**src/rtl/sn_pkg.sv**
```systemverilog
// Shared types and sizing for the signal-network request queue.
// Optional statistics counters are enabled by defining SNQ_STATS_EN.
package sn_pkg;

  localparam int unsigned ADDR_WIDTH    = 64;
  localparam int unsigned WL_LEN_BITS   = 8;
  localparam int unsigned SRC_BITS      = 4;
  localparam int unsigned SNQ_DEPTH_DEF = 4;
  localparam int unsigned STAT_CNT_W    = 32;
  localparam int unsigned STAT_ZERO_W   = 16;

  typedef struct packed {
    logic [ADDR_WIDTH-1:0]  addr;
    logic [WL_LEN_BITS-1:0] len;
    logic [SRC_BITS-1:0]    src;
  } sn_req_t;

  // Active/done control: at most one request in flight and one completion pending.
  typedef enum logic [1:0] {
    SNQ_IDLE   = 2'd0,
    SNQ_ACTIVE = 2'd1,
    SNQ_DONE   = 2'd2
  } snq_state_e;

endpackage

```
**src/rtl/sn_fifo.sv**
```systemverilog
// Synchronous first-word-fall-through FIFO of sn_req_t entries.
// Pushes while full and pops while empty are dropped; head reads 0 when empty.
module sn_fifo
  import sn_pkg::*;
#(
  parameter int unsigned DEPTH = SNQ_DEPTH_DEF
) (
  input  logic    clk,
  input  logic    rst_n,
  input  logic    push,
  input  sn_req_t push_data,
  input  logic    pop,
  output logic    full,
  output logic    empty,
  output sn_req_t head
);

  localparam int unsigned PTR_W = $clog2(DEPTH);
  localparam int unsigned CNT_W = PTR_W + 1;

  sn_req_t            mem_q [DEPTH];
  logic [PTR_W-1:0]   wr_ptr_q, wr_ptr_d;
  logic [PTR_W-1:0]   rd_ptr_q, rd_ptr_d;
  logic [CNT_W-1:0]   count_q, count_d;
  logic               push_en;
  logic               pop_en;

  assign full    = (count_q == CNT_W'(DEPTH));
  assign empty   = (count_q == '0);
  assign push_en = push && !full;
  assign pop_en  = pop && !empty;
  assign head    = empty ? '0 : mem_q[rd_ptr_q];

  // Pointer and occupancy next-state; pointers wrap naturally at DEPTH.
  always_comb begin
    wr_ptr_d = wr_ptr_q;
    rd_ptr_d = rd_ptr_q;
    count_d  = count_q;
    if (push_en) wr_ptr_d = wr_ptr_q + PTR_W'(1);
    if (pop_en)  rd_ptr_d = rd_ptr_q + PTR_W'(1);
    unique case ({push_en, pop_en})
      2'b10:   count_d = count_q + CNT_W'(1);
      2'b01:   count_d = count_q - CNT_W'(1);
      default: count_d = count_q;
    endcase
  end

  always_ff @(posedge clk or negedge rst_n) begin
    if (!rst_n) begin
      wr_ptr_q <= '0;
      rd_ptr_q <= '0;
      count_q  <= '0;
    end else begin
      wr_ptr_q <= wr_ptr_d;
      rd_ptr_q <= rd_ptr_d;
      count_q  <= count_d;
    end
  end

  // Storage needs no reset: head is masked while the FIFO is empty.
  always_ff @(posedge clk) begin
    if (push_en) mem_q[wr_ptr_q] <= push_data;
  end

endmodule

```
**src/rtl/sn_req_queue.sv**
```systemverilog
// Signal-network request queue feeding the tile controller's SN_* port.
// Define SNQ_STATS_EN to add push/completion/zero-length statistics outputs.
module sn_req_queue
  import sn_pkg::*;
#(
  parameter int unsigned DEPTH = SNQ_DEPTH_DEF
) (
  input  logic                   clk,
  input  logic                   rst_n,
  input  logic                   NET_req_valid,
  output logic                   NET_req_ready,
  input  logic [ADDR_WIDTH-1:0]  NET_req_addr,
  input  logic [WL_LEN_BITS-1:0] NET_req_len,
  input  logic [SRC_BITS-1:0]    NET_req_src,
  output logic                   SN_next_op,
  output logic [ADDR_WIDTH-1:0]  SN_next_addr,
  output logic [WL_LEN_BITS-1:0] SN_next_len,
  input  logic                   SN_clr_next,
  input  logic                   SN_req_done,
  output logic                   NET_done_valid,
  output logic [SRC_BITS-1:0]    NET_done_src,
  input  logic                   NET_done_ready,
  output logic                   err_protocol
`ifdef SNQ_STATS_EN
  ,
  output logic [STAT_CNT_W-1:0]  stat_req_cnt,
  output logic [STAT_CNT_W-1:0]  stat_done_cnt,
  output logic [STAT_ZERO_W-1:0] stat_zero_cnt
`endif
);

  snq_state_e          state_q, state_d;
  sn_req_t             push_req;
  sn_req_t             head;
  logic                fifo_full;
  logic                fifo_empty;
  logic                fifo_push;
  logic                fifo_pop;
  logic                head_zero;
  logic                next_op_c;
  logic                auto_retire;
  logic                take;
  logic                complete;
  logic                done_hs;
  logic                err_set;
  logic [SRC_BITS-1:0] active_src_q;
  logic [SRC_BITS-1:0] done_src_q;
  logic                err_q;

  assign push_req.addr = NET_req_addr;
  assign push_req.len  = NET_req_len;
  assign push_req.src  = NET_req_src;
  assign fifo_push     = NET_req_valid && !fifo_full;

  sn_fifo #(
    .DEPTH (DEPTH)
  ) u_fifo (
    .clk       (clk),
    .rst_n     (rst_n),
    .push      (fifo_push),
    .push_data (push_req),
    .pop       (fifo_pop),
    .full      (fifo_full),
    .empty     (fifo_empty),
    .head      (head)
  );

  always_ff @(posedge clk or negedge rst_n) begin
    if (!rst_n) state_q <= SNQ_IDLE;
    else        state_q <= state_d;
  end

  always_comb begin
    state_d = state_q;
    unique case (state_q)
      SNQ_IDLE: begin
        if (auto_retire)  state_d = SNQ_DONE;
        else if (take)    state_d = SNQ_ACTIVE;
      end
      SNQ_ACTIVE: if (complete) state_d = SNQ_DONE;
      SNQ_DONE:   if (done_hs)  state_d = SNQ_IDLE;
      default:    state_d = SNQ_IDLE;
    endcase
  end

  // Head is offered or auto-retired only when nothing is active or pending.
  always_comb begin
    head_zero   = 1'b0;
    next_op_c   = 1'b0;
    auto_retire = 1'b0;
    take        = 1'b0;
    complete    = 1'b0;
    done_hs     = 1'b0;
    fifo_pop    = 1'b0;
    err_set     = 1'b0;
    head_zero   = !fifo_empty && (head.len == '0);
    next_op_c   = (state_q == SNQ_IDLE) && !fifo_empty && !head_zero;
    auto_retire = (state_q == SNQ_IDLE) && head_zero;
    take        = SN_clr_next && next_op_c;
    complete    = SN_req_done && (state_q == SNQ_ACTIVE);
    done_hs     = NET_done_ready && (state_q == SNQ_DONE);
    fifo_pop    = auto_retire || take;
    err_set     = (SN_clr_next && !next_op_c) || (SN_req_done && (state_q != SNQ_ACTIVE));
  end

  always_ff @(posedge clk or negedge rst_n) begin
    if (!rst_n) begin
      active_src_q <= '0;
      done_src_q   <= '0;
      err_q        <= 1'b0;
    end else begin
      if (take)             active_src_q <= head.src;
      if (auto_retire)      done_src_q   <= head.src;
      else if (complete)    done_src_q   <= active_src_q;
      if (err_set)          err_q        <= 1'b1;
    end
  end

  assign NET_req_ready  = !fifo_full;
  assign SN_next_op     = next_op_c;
  assign SN_next_addr   = head.addr;
  assign SN_next_len    = head.len;
  assign NET_done_valid = (state_q == SNQ_DONE);
  assign NET_done_src   = done_src_q;
  assign err_protocol   = err_q;

`ifdef SNQ_STATS_EN
  logic [STAT_CNT_W-1:0]  stat_req_q;
  logic [STAT_CNT_W-1:0]  stat_done_q;
  logic [STAT_ZERO_W-1:0] stat_zero_q;

  // Free-running event counters; wrap silently.
  always_ff @(posedge clk or negedge rst_n) begin
    if (!rst_n) begin
      stat_req_q  <= '0;
      stat_done_q <= '0;
      stat_zero_q <= '0;
    end else begin
      if (fifo_push)   stat_req_q  <= stat_req_q + STAT_CNT_W'(1);
      if (done_hs)     stat_done_q <= stat_done_q + STAT_CNT_W'(1);
      if (auto_retire) stat_zero_q <= stat_zero_q + STAT_ZERO_W'(1);
    end
  end

  assign stat_req_cnt  = stat_req_q;
  assign stat_done_cnt = stat_done_q;
  assign stat_zero_cnt = stat_zero_q;
`endif

endmodule

```
**config.mk**
```make
export PLATFORM = asap7
export DESIGN_NAME = sn_req_queue
export DESIGN_NICKNAME = d
export VERILOG_FILES = /design/src/rtl/sn_pkg.sv /design/src/rtl/sn_fifo.sv /design/src/rtl/sn_req_queue.sv
export SDC_FILE = /design/constraint.sdc
export NUM_CORES = 1
export LEC_CHECK = 0
export BUFFER_PORTS_ARGS = -buffer_cell BUFx2_ASAP7_75t_R
export CORE_MARGIN = 1.2
export CORE_UTILIZATION = 63
export CORNER = WC
export CTS_BUF_LIST = BUFx8_ASAP7_75t_R
export CTS_CLUSTER_SIZE = 12
export DETAILED_ROUTE_END_ITERATION = 10
export PLACE_DENSITY = 0.95
export SETUP_SLACK_MARGIN = 20.0
export SYNTH_ARGS = -nofsm -noshare
export SYNTH_HDL_FRONTEND = slang
export SYNTH_SLANG_ARGS = --single-unit
```
**constraint.sdc**
```tcl
# times in ps, capacitances in fF
create_clock -name clk -period 1125 [get_ports clk]
set_clock_uncertainty 15 [all_clocks]
set_input_delay 0 -clock clk [delete_from_list [all_inputs] [get_ports clk]]
set_output_delay 0 -clock clk [all_outputs]
set_load 1 [all_outputs]
```
* Yosys cells after proc, flatten, opt, wreduce, memory -nomap -nowiden
Memory sizes are Yosys's and may differ from the RTL's. Cells that the tools add are included.
Cells by class: add/subtract/negate cells 4, multipliers 0, div/mod/pow operators 0, magnitude comparators 0, equality and inequality tests 9, shift-type cells 0, multiplexer cells 11, bitwise logic cells 0, reductions and logical operators 24
Operators by type and width (count):
- $mux W76 | 1
- $logic_and A1 B1 Y1 | 12
- $logic_not A8 Y1 | 1
- $mux W2 | 4
- $mux W4 | 2
- $pmux W2 S3 | 1
- $pmux W3 S2 | 1
- $add A2 B1 Y2 const B | 2
- $eq A2 B1 Y1 const B | 2
- $eq A2 B2 Y1 const B | 2
- $logic_not A1 Y1 | 4
- $ne A2 B1 Y1 const B | 2
- $reduce_bool A2 Y1 | 2
- $add A3 B1 Y3 const B | 1
- $eq A3 B3 Y1 const B | 1
- $logic_not A3 Y1 | 1
- $ne A3 B3 Y1 const B | 1
- $reduce_and A3 Y1 | 1
- $sub A3 B1 Y3 const B | 1
- $logic_not A2 Y1 | 1
- $logic_or A1 B1 Y1 | 2
- $mux W1 | 2
- $ne A2 B2 Y1 const B | 1
Word-level totals: bits in registers 18, latch bits 0, bits in writable memories 304, memory bits (read-only) 0, bits of input ports 82, output and inout port bits 80, word-level logic and storage cells 56, memories kept 1
Memory list:
- u_fifo.mem_q | depth 4, bits a word 76, rd ports 1, clocked after memory_dff 0, write ports 1, RTL line sn_fifo.sv:21 | sn_req_t mem_q [DEPTH];

* Depth between registers and ports, before layout
Gate-level depths: netlist of the first run.
depth in word-level cells 11, gate-level depth with buffers 12, gate-level depth less buffers 7

* Cells and area by module
Synthesis of the first run repeated with hierarchy kept, for this count alone.
Unflattened totals: cell total of the unflattened synthesis 1800, area total of the unflattened synthesis 223.161 sq um
Modules (own cells, without submodules):
- sn_fifo | instances 1, cells each 1730, area each 213.641 sq um, sequential area each 91.300 sq um
- sn_req_queue | instances 1, cells each 70, area each 9.521 sq um, sequential area each 4.170 sq um

* Worst setup path after synthesis of the first run
No wires, ideal clock.
path type register to register, from reg u_fifo.rd_ptr_q[0], to reg u_fifo.count_q[2], setup time 10.6 ps, arrival time 572.5 ps, data required time 1099.4 ps, slack 526.9 ps, cell stages (with the launch flop) 12, buffers on the path 5, period minus slack after synthesis 598.1 ps, cell sequence DFFASRHQNx1 BUFx12f BUFx3 OA211x2 OR4x1 OR5x1 BUFx6f AO21x1 BUFx6f OA21x2 OA211x2 BUFx6f
On the way: word-level cells in the longest chain between the ends 11, elaborated cells on any way between the ends 14, classes of those cells 2 x eq/ne; 2 x mux; 9 x reduce/logical; 1 x memory
RTL lines:
- start: declaration | RTL line sn_fifo.sv:23 | logic [PTR_W-1:0] rd_ptr_q, rd_ptr_d;
- start signal: assignment | RTL line sn_fifo.sv:55 | rd_ptr_q <= rd_ptr_d;
- $mem_v2 Z4 W76 (*)
- $mux W76 (*) | RTL line sn_fifo.sv:32 | assign head = empty ? '0 : mem_q[rd_ptr_q];
- $logic_not A8 Y1 (*) | RTL line sn_req_queue.sv:96 | head_zero = !fifo_empty && (head.len == '0);
- $logic_and A1 B1 Y1 (*) | RTL line sn_req_queue.sv:96
- $logic_not A1 Y1 | RTL line sn_req_queue.sv:97 | next_op_c = (state_q == SNQ_IDLE) && !fifo_empty && !head_zero;
- $logic_and A1 B1 Y1 | RTL line sn_req_queue.sv:97
- $logic_and A1 B1 Y1 | RTL line sn_req_queue.sv:99 | take = SN_clr_next && next_op_c;
- $logic_or A1 B1 Y1 (*) | RTL line sn_req_queue.sv:102 | fifo_pop = auto_retire || take;
- $logic_and A1 B1 Y1 (*) | RTL line sn_fifo.sv:31 | assign pop_en = pop && !empty;
- $eq A2 B1 Y1 or $eq A2 B2 Y1 (tied branches) | RTL line sn_fifo.sv:41 | unique case ({push_en, pop_en})
- $pmux W3 S2 or $reduce_bool A2 Y1 (tied branches)
- end signal: assignment | RTL line sn_fifo.sv:56 | count_q <= count_d;
- end: declaration | RTL line sn_fifo.sv:24 | logic [CNT_W-1:0] count_q, count_d;
Every way passes the cells marked *; elsewhere a longest branch is shown, timed or not. A chain may end at the register's enable or synchronous reset.

* Final worst setup path of the first run
from reg u_fifo.rd_ptr_q[1], to out SN_next_op
On the way: word-level cells in the longest chain between the ends 6
RTL lines:
- $mem_v2 Z4 W76
- $mux W76 | RTL line sn_fifo.sv:32
- $logic_not A8 Y1 | RTL line sn_req_queue.sv:96
- $logic_and A1 B1 Y1 | RTL line sn_req_queue.sv:96
- $logic_not A1 Y1 | RTL line sn_req_queue.sv:97
- $logic_and A1 B1 Y1 | RTL line sn_req_queue.sv:97
- end: declaration | RTL line sn_req_queue.sv:15 | output logic SN_next_op,
Every way passes these cells.

==> flow_summary.yaml, run 1 <==
detailed_routing:
  initialDrtViolationCount: 418
  dr.pass1.iters: 4
  drcViolationCount: 0
  vias: 16900
  antenna_left: 0
  routed_wl_mm: 5.00
  wire_per_inst_um: 2.12
  via_per_inst: 7.17
worst_setup_path:
  worstRegToRegCells: 8
  cp_max_fo: 37
  r2r-start: "u_fifo.rd_ptr_q[1]"
  crit_path_start: "u_fifo.rd_ptr_q[1]"
  cp.arrival_ps: 818
  endpoint_kind: "output pin"
  cp.required_ps: 1110
  r2r_setup_slack_ps: 312
  cp-start-kind: "register"
  worstSetupPathType: "reg -> out"
  reg2reg_to: "u_fifo.count_q[1]"
logic_synthesis:
  synth.avg_cell_area_sq_um: 0.124
  ys_seq_area_share_pct: 43.8
  synth_cell_types: 27
  yosysTopAreaCellShare_pct: 40.7
  ys.flop_type: "DFFHQNx1"
  netlist_area_sq_um: 218
  syn_inst: 1762
  ys_seq_elements: 322
  yosys_warnings: 1
  yosys-top-cells-area: "DFFHQNx1, NOR2x1, AO21x1"
  yosysTopAreaCell: "DFFHQNx1"
  async_flop_share_pct: 5.59
hold_path:
  hold_path.class: "in -> reg"
  hold_path_depth: 7
  hp-start: "SN_clr_next"
  min_to: "err_protocol"
clock_tree:
  post_cts_resized: 0
  numClockSinks: 322
  cts_tree: "done"
  h-tree-depth: 2
  cts_made_buffers: 39
  clock_path_buffers: 3
  clk_pin_slew_ps: 24
  cts-root-buf: "BUFx8"
  clk_latency_ps: 120
die:
  ioPinCount: 162
  die_x_um: 21.0
  initial_core_util_pct: 64.1
  dieArea_sq_um: 441
  coreArea_sq_um: 340
  die_h_um: 21.0
  num_rows: 68
sta:
  fin_crit_ps: 833
  tns_ps: 0
  worst_pin_slew_ps: 308
  rsz0062_at_grt: "no"
  post-route-period-util_pct: 74.0
  drv_slew: 0
  max_freq_ghz: 1.20
  finalHoldViolCount: 0
  setup_viol: 0
  maxSlewHeadroom_pct: 3.70
layout:
  drive_gt1_share_pct: 40.0
  final_nets: 2276
  design_area_sq_um: 260
  n_antenna_cell: 0
  final_cells: 2358
  syn_to_final_growth_pct: 19.1
global_routing:
  grt_pass1_wl_mm: 7.77
  grt_max_degree: 102
  track_usage_pct: 13.4
  grt_pass1_vias: 16000
  grt.overflow.total: 0
placement:
  placed_cells_incl_taps: 1884
  dpl_cell_area_sq_um: 221
  dp_hpwl_mm: 2.42
  port_buffers: 161
  gp_congestion: 0.554
power:
  p_leak_uw: 2.85
  irDropWorstVdd_mv: 2.67
  p_per_area_nw_per_um2: 6510
status:
  status: "complete, no violations"
run:
  drv_cap: 0
==> Yosys cell counts, types with 3 or more instances <==
| library cell | count |
|---|---|
| AND4x1 | 4 |
| NOR2x1 | 313 |
| DFFHQNx1 | 304 |
| XNOR2x2 | 4 |
| BUFx6f | 3 |
| OA21x2 | 80 |
| INVx1 | 167 |
| OA211x2 | 155 |
| BUFx2 | 202 |
| OR3x1 | 6 |
| OR2x2 | 4 |
| AND2x2 | 4 |
| AND3x1 | 7 |
| DFFASRHQNx1 | 18 |
| OR4x1 | 4 |
| AO21x1 | 311 |
| NAND2x1 | 164 |
==> power breakdown <==
group	leakage, uW	internal [uW]	total, uW	switching (uW)
clock network	0.171	116	212	95.8
logic	1.72	466	844	376
registers	0.966	522	635	111
total	2.85	1100	1690	583
==> cell usage in the layout (no fill, tap or decap), types with 2 or more instances in the layout <==
cell type    netlist  final
OR3x1              6      6
INVx1            167    179
XNOR2x2            4      4
BUFx3              1      2
INVx2              1      5
NOR2x1           313    313
BUFx2            202    568
DFFHQNx1         304    304
INVx3              0      4
NAND2x1          164    164
OA21x2            80     80
BUFx6f             3      3
TIEHIx1            1     18
OAI21x1            2      2
AND2x2             4      4
BUFx5              0      9
AND4x1             4      4
OR4x1              4      4
BUFx8              0     48
AO21x1           311    311
AND3x1             7      7
OA211x2          155    155
DFFASRHQNx1       18     18
OR2x2              4      4
==> critical path, stage by stage (launching register included) <==
cell and delay [ps]:
DFFASRHQNx1 181, INVx3 107, OA211x2 103, OR4x1 63
OR5x1 122, NOR2x1 41, NOR2x1 31, BUFx2 36
==> per-stage QoR <==
step / hold WS [ps] / worst slack [ps] / utilization [%] / power (uW)
4_1_cts: -93.3 / 301 / 76.1 / 1660
3_3_place_gp: 8.37 / 347 / 64.9 / 1380
3_5_place_dp: 8.93 / 341 / 64.9 / 1390
5_1_grt: 4.20 / 262 / 76.3 / 1740
6_report: 9.98 / 292 / 76.3 / 1690
2_1_floorplan: -43.2 / 527 / - / 1330
==> worst max path at each step <==
stage,to,slack (ps),cells after the start
after CTS,SN_next_op,301,7
after detailed placement,u_fifo.count_q[2],341,7
after global placement,u_fifo.count_q[2],347,7
after global routing,SN_next_op,262,7
after floorplan,u_fifo.count_q[2],527,11
final,SN_next_op,292,7
==> timing repair <==
item / in CTS / in global routing
hold buffers: 392 / 13
hold endpoints to repair: 339 / 12
setup buffers: 0 / 0
==> layer usage <==
metal,wire [um],GRT usage (%),share of wire [%]
M2,1530,27.0,31
M3,2720,31.2,54
M4,574,2.70,11
M5,172,3.39,3.4
M6,0,0,0
M7,0,0,0
==> cell type report <==
cell class                      instances  area [sq um]
Fill cell                            1208          80.5
Sequential cell                       322          95.5
Inverter                              168          7.38
Timing Repair Buffer                  582          43.1
Clock inverter                         21          1.12
Multi-Input combinational cell       1063          99.4
Tie cell                               18         0.787
Tap cell                              136          3.97
Clock buffer                           48          8.40
==> cells by family (layout without fill, tap and decap cells) <==
group,count (synthesis),after routing,share of synthesized area (%)
AOI/OAI and AO/OA,550,550,24.8
other,1,18,0.0201
DFF,322,322,43.8
and+or+nand+nor,508,508,20.5
xor gates and xnor gates,5,5,0.368
buffers and inverters,376,819,10.6
==> sequential cells by signal (all words and copies together), names as in the netlist <==
name             flops
NET_done_src         4
active_src_q         4
err_protocol         1
state_q              2
u_fifo.count_q       3
u_fifo.mem_q       304
u_fifo.rd_ptr_q      2
u_fifo.wr_ptr_q      2
No activity file was read; power rests on OpenSTA's default activity.
==> inputs of run 2 (changes only) <==
- CORE_UTILIZATION: 63 -> 61
- PLACE_DENSITY: 0.95 -> 0.92
- clock period: 1125 -> 840 ps (I/O delays scaled with it)
==> run 2 against run 1 <==
  * Sequential power grew 33%
  * Setup slack lost 230 ps
  * Register-to-register slack worse by 220 ps
  * Hold slack worse by 5.7 ps
  * Global-route usage shrank 0.68 points
  * Combinational power up 34%
  * Core utilization fell by 2.2 points
  * Die area grew 2.9%
  * Sequential share of layout area decreased by 0.12 points
==> flow_summary.yaml, run 2 (synthesis gave the netlist of run 1 again) <==
sta:
  worst_pin_slew_ps: 296
  setup_viol: 0
  finalHoldViolCount: 0
  fin_crit_ps: 777
  post-route-period-util_pct: 92.5
  maxSlewHeadroom_pct: 7.38
  hold_ws_ps: 4.29
  setup_slack_ps: 62.6
  drv_slew: 0
  tns_ps: 0
  max_freq_ghz: 1.29
  rsz0062_at_grt: "no"
worst_setup_path:
  cp-start-kind: "register"
  cp.required_ps: 825
  crit_path_max_incr_delay_ps: 120
  endpoint_kind: "output pin"
  crit_buf_inv: 4
  cp_common_cell: "BUFx2"
  worstSetupPathType: "reg -> out"
  cp_max_fo: 81
  critPathSlowestCell: "BUFx6f"
  path_cells: "BUFx2 -> BUFx6f -> BUFx4f -> NAND2x1 -> OA211x2 -> OA21x2 -> BUFx2"
  critPathTopFamily: "buffers and inverters"
  cp.arrival_ps: 762
layout:
  final.fill_count: 1356
  n_antenna_cell: 0
  seqCellArea_sq_um: 95.5
  final_nets: 2285
  multi_input_area_sq_um: 99.4
  largest_reg_flops: 304
  syn_to_final_growth_pct: 19.5
  final_cells: 2371
  top_register: "u_fifo.mem_q"
  final_cell_mix: "BUFx2, NOR2x1, AO21x1"
  drive_gt1_share_pct: 40.0
  mostFrequentLayoutCell: "BUFx2"
detailed_routing:
  routed_wl_mm: 4.88
  wire_per_inst_um: 2.06
  dr.pass1.iters: 4
  via_per_inst: 7.08
  initialDrtViolationCount: 423
  antenna_left: 0
  vias: 16800
  drcViolationCount: 0
die:
  num_rows: 69
  coreArea_sq_um: 351
  initial_core_util_pct: 62.1
  dieArea_sq_um: 454
  ioPinCount: 162
  die_x_um: 21.3
  die_h_um: 21.3
placement:
  dp_hpwl_mm: 2.50
  port_buffers: 161
  dp_slack_ps: 151
  placed_cells_incl_taps: 1895
  gp_congestion: 0.565
clock_tree:
  clk_latency_ps: 118
  h-tree-depth: 2
  clock_path_buffers: 3
  cts_tree: "done"
  numClockSinks: 322
  cts_made_buffers: 40
  cts-root-buf: "BUFx8"
  clk_pin_slew_ps: 23
power:
  swShare_pct: 34.4
  p_per_area_nw_per_um2: 8640
  seq_power_share_pct: 37.6
  power.share.clock_pct: 12.4
  irDropWorstVdd_mv: 3.34
  p_switching_uw: 774
  p_comb_share_pct: 50.0
  p_leak_uw: 2.88
  cellInternalPower_uw: 1470
global_routing:
  grt.overflow.total: 0
  grt_max_degree: 82
  track_usage_pct: 12.7
  grt_pass1_vias: 15700
  grt_pass1_wl_mm: 7.70
run:
  drv_cap: 0
hold_path:
  hold_path.class: "in -> reg"
status:
  status: "complete, no violations"
-- run 2: changes by cell type in the layout (fill, tap and decap cells not counted) --
cell	change
BUFx6f	+6
INVx1	+6
BUFx5	-3
BUFx2	+2
BUFx3	+2
BUFx8	-2
INVx3	-2
BUFx4f	+1
INVx2	+1
INVx4	-1
INVx6	+1
-- run 2: worst min-delay path, delay by kind of cell --
family	cells	cell delay, ps
AOI/OAI and AO/OA	1	33
buffers and inverters	3	89
and+or+nand+nor	2	35
-- run 2: cell type report --
cell class                      instances  share of cell area (%)
Clock inverter                         26                   0.509
Sequential cell                       322                    36.7
Clock buffer                           46                    3.09
Tap cell                              138                    1.55
Timing Repair Buffer                  590                    16.9
Multi-Input combinational cell       1063                    38.2
Tie cell                               18                   0.302
Inverter                              168                    2.83
-- run 2: what timing repair did --
item	CTS	global route
hold buffers	395	9
hold endpoints to repair	339	11
setup buffers	0	0
resized for setup	0	3
endpoints found under the setup margin	0	13
-- run 2: power by group through the flow --
stage	clock network, uW	logic, uW	registers, uW
2_1_floorplan	0	943	837
3_3_place_gp	0	1000	849
3_5_place_dp	0	1020	852
4_1_cts	277	1090	841
5_1_grt	291	1170	857
6_report	279	1130	847
-- run 2: metal layers --
| metal | track usage, % | vias up | wire [um] |
|---|---|---|---|
| M6 | 0 | 0 | 0 |
| M5 | 3.30 | 0 | 168 |
| M1 | - | 6542 | - |
| M7 | 0 | - | 0 |
| M2 | 26.5 | 8839 | 1540 |
| M4 | 2.82 | 166 | 570 |
| M3 | 28.7 | 1231 | 2600 |
-- run 2: final timing paths --
| kind | startpoint | end | slack, ps | cells past startpoint |
|---|---|---|---|---|
| worst max-delay path | u_fifo.rd_ptr_q[0] | SN_next_addr[22] | 63 | 7 |
| worst min-delay path | NET_req_valid | u_fifo.wr_ptr_q[1] | 4 | 6 |
| worst max register to register | u_fifo.rd_ptr_q[1] | u_fifo.count_q[1] | 87 | 9 |
| worst min register to register | u_fifo.mem_q[1][73] | u_fifo.mem_q[1][73] | 92 | 2 |
| max in group asynchronous | rst_n | u_fifo.wr_ptr_q[1] | 751 | 7 |
| min in group asynchronous | rst_n | state_q[0] | 17 | 7 |
-- run 2: per-stage QoR --
stage / utilization [%] / cell area (sq um) / power [uW]
final: 74.2 / 260 / 2250
after global routing: 74.2 / 260 / 2320
after CTS: 74.0 / 260 / 2210
after detailed placement: 63.1 / 222 / 1870
after global placement: 63.1 / 222 / 1850
after floorplan: - / 219 / 1780
==> inputs of run 3 (changes only) <==
- BUFFER_PORTS_ARGS: -buffer_cell BUFx2_ASAP7_75t_R -> -buffer_cell BUFx4_ASAP7_75t_R
==> run 3 against run 2 <==
  * The flow now finishes with violations (slew limit)
  * Non-clock buffer count fell by 7
  * Clock power is essentially flat
  * Largest cell class unchanged
  * Register-to-register slack better by 4 ps
  * Maximum frequency is 2.7% lower
  * Final cell count shrank 0.51%
  * Via count is 1.3% lower
  * Core utilization is 1.1 points higher
  * Critical endpoint is now SN_next_addr[30]
  * Critical path depth shrank 1
  * Global-route usage fell by 0.32 points
==> flow_summary.yaml, run 3 (synthesis gave the netlist of run 1 again) <==
global_routing:
  grt_pass1_wl_mm: 7.59
  grt.overflow.total: 0
  track_usage_pct: 12.4
  grt_max_degree: 93
  grt_pass1_vias: 15800
power:
  swShare_pct: 33.3
  seq_power_share_pct: 36.9
  irDropWorstVdd_mv: 3.61
  p_leak_uw: 2.99
  p_switching_uw: 765
  power.share.clock_pct: 12.0
  p_per_area_nw_per_um2: 8690
  p_comb_share_pct: 51.1
  cellInternalPower_uw: 1530
worst_setup_path:
  endpoint_kind: "output pin"
  worstRegToRegCells: 7
  cp.required_ps: 825
  crit_path_start: "u_fifo.rd_ptr_q[0]"
  cp_max_fo: 91
  cp-start-kind: "register"
  r2r-start: "u_fifo.rd_ptr_q[1]"
  crit_end: "SN_next_addr[30]"
  worstSetupPathType: "reg -> out"
  r2r_setup_slack_ps: 91
  cp.arrival_ps: 784
  reg2reg_to: "u_fifo.count_q[2]"
detailed_routing:
  antenna_left: 0
  highest-signal-layer: "M5"
  wire_per_inst_um: 2.02
  via_per_inst: 7.02
  initialDrtViolationCount: 382
  routed_wl_mm: 4.78
  dr.pass1.iters: 4
  vias: 16600
  wl_m2_mm: 1.58
  wl_m3_mm: 2.56
  drcViolationCount: 0
  dr_wl_m4_um: 469
clock_tree:
  clk_pin_slew_ps: 23
  clock_path_buffers: 3
  numClockSinks: 322
  cts_made_buffers: 40
  cts-root-buf: "BUFx8"
  h-tree-depth: 2
  postCtsSetupBuffers: 0
  cts_tree: "done"
  clk_latency_ps: 117
layout:
  final_nets: 2278
  syn_to_final_growth_pct: 21.2
  largest_reg_flops: 304
  n_antenna_cell: 0
  seqCellArea_sq_um: 95.5
  mostFrequentLayoutCell: "BUFx2"
  top_register: "u_fifo.mem_q"
  drive_gt1_share_pct: 39.8
  multi_input_area_sq_um: 99.4
  final_cell_mix: "BUFx2, NOR2x1, AO21x1"
  final.fill_count: 1350
sta:
  post-route-period-util_pct: 95.1
  max_freq_ghz: 1.25
  rsz0062_at_grt: "no"
  finalHoldViolCount: 0
  worst_pin_slew_ps: 327
  drv_slew: 23
  maxSlewHeadroom_pct: -2.04
  hold_ws_ps: 2.92
  tns_ps: 0
  setup_viol: 0
  fin_crit_ps: 799
hold_path:
  hold_path.class: "in -> reg"
  hp-start: "NET_req_len[7]"
status:
  violations: "slew limit"
  status: "finished, violations left"
run:
  drv_cap: 0
die:
  die_h_um: 21.3
  die_x_um: 21.3
  coreArea_sq_um: 351
  initial_core_util_pct: 62.1
  num_rows: 69
  dieArea_sq_um: 454
  ioPinCount: 162
placement:
  dp_hpwl_mm: 2.49
  port_buffers: 161
  gp_congestion: 0.562
run 3: cell count changes in the layout (fill, tap and decap cells not counted), sizes merged:
cell	delta
INV	-6
BUF	-6
run 3: metrics by stage:
step | cell area, sq um | power, uW | setup WS, ps | std cells | utilization (%)
after CTS | 264 | 2270 | 31.7 | 2354 | 75.2
after global routing | 264 | 2370 | 10.8 | 2359 | 75.3
after detailed placement | 226 | 1930 | 110 | 1894 | 64.4
final | 264 | 2300 | 41.2 | 2359 | 75.3
after floorplan | 219 | 1780 | 242 | 1779 | -
after global placement | 226 | 1910 | 128 | 1894 | 64.4
run 3: metal layers:
metal,GRT usage (%),vias to the layer above
M7,0,-
M6,0,0
M5,3.23,0
M4,2.43,180
M3,27.9,1124
M2,26.2,8737
M1,-,6523
run 3: area by class of cell:
class                      instances  area share, %
multi-input combinational       1063           37.6
tie                               18          0.298
inverter                         168           2.79
sequential                       322           36.1
tap                              138           1.52
timing repair buffer             583           18.2
clock buffer                      47           3.11
clock inverter                    20          0.381
run 3: worst min-delay path by stage:
stage                                to  slack [ps]  cells past startpoint
detailed placement         err_protocol         0.8                      1
finish              u_fifo.mem_q[3][11]           3                      5
global route        u_fifo.mem_q[3][11]         0.8                      5
CTS                          state_q[0]         -38                      5
global placement           err_protocol      -0.005                      1
floorplan               NET_done_src[0]         -43                      0
run 3: repair_timing:
action	4_1_cts	5_1_grt
resized for setup	0	2
endpoints found under the hold margin	337	8
endpoints found under the setup margin	0	21
hold buffers	393	5
run 3: critical path, stage by stage, from the launching register on:
cell and delay (ps):
DFFASRHQNx1 111, BUFx5 111, BUFx2 184, NAND2x1 34, OA211x2 67, OA21x2 40, BUFx4 41
run 3: power by group through the flow:
stage / logic [uW] / registers (uW) / clock network [uW]
after detailed placement: 1070 / 852 / 0
final: 1170 / 847 / 276
after CTS: 1150 / 842 / 275
after floorplan: 943 / 837 / 0
after global placement: 1060 / 848 / 0
after global routing: 1230 / 857 / 289
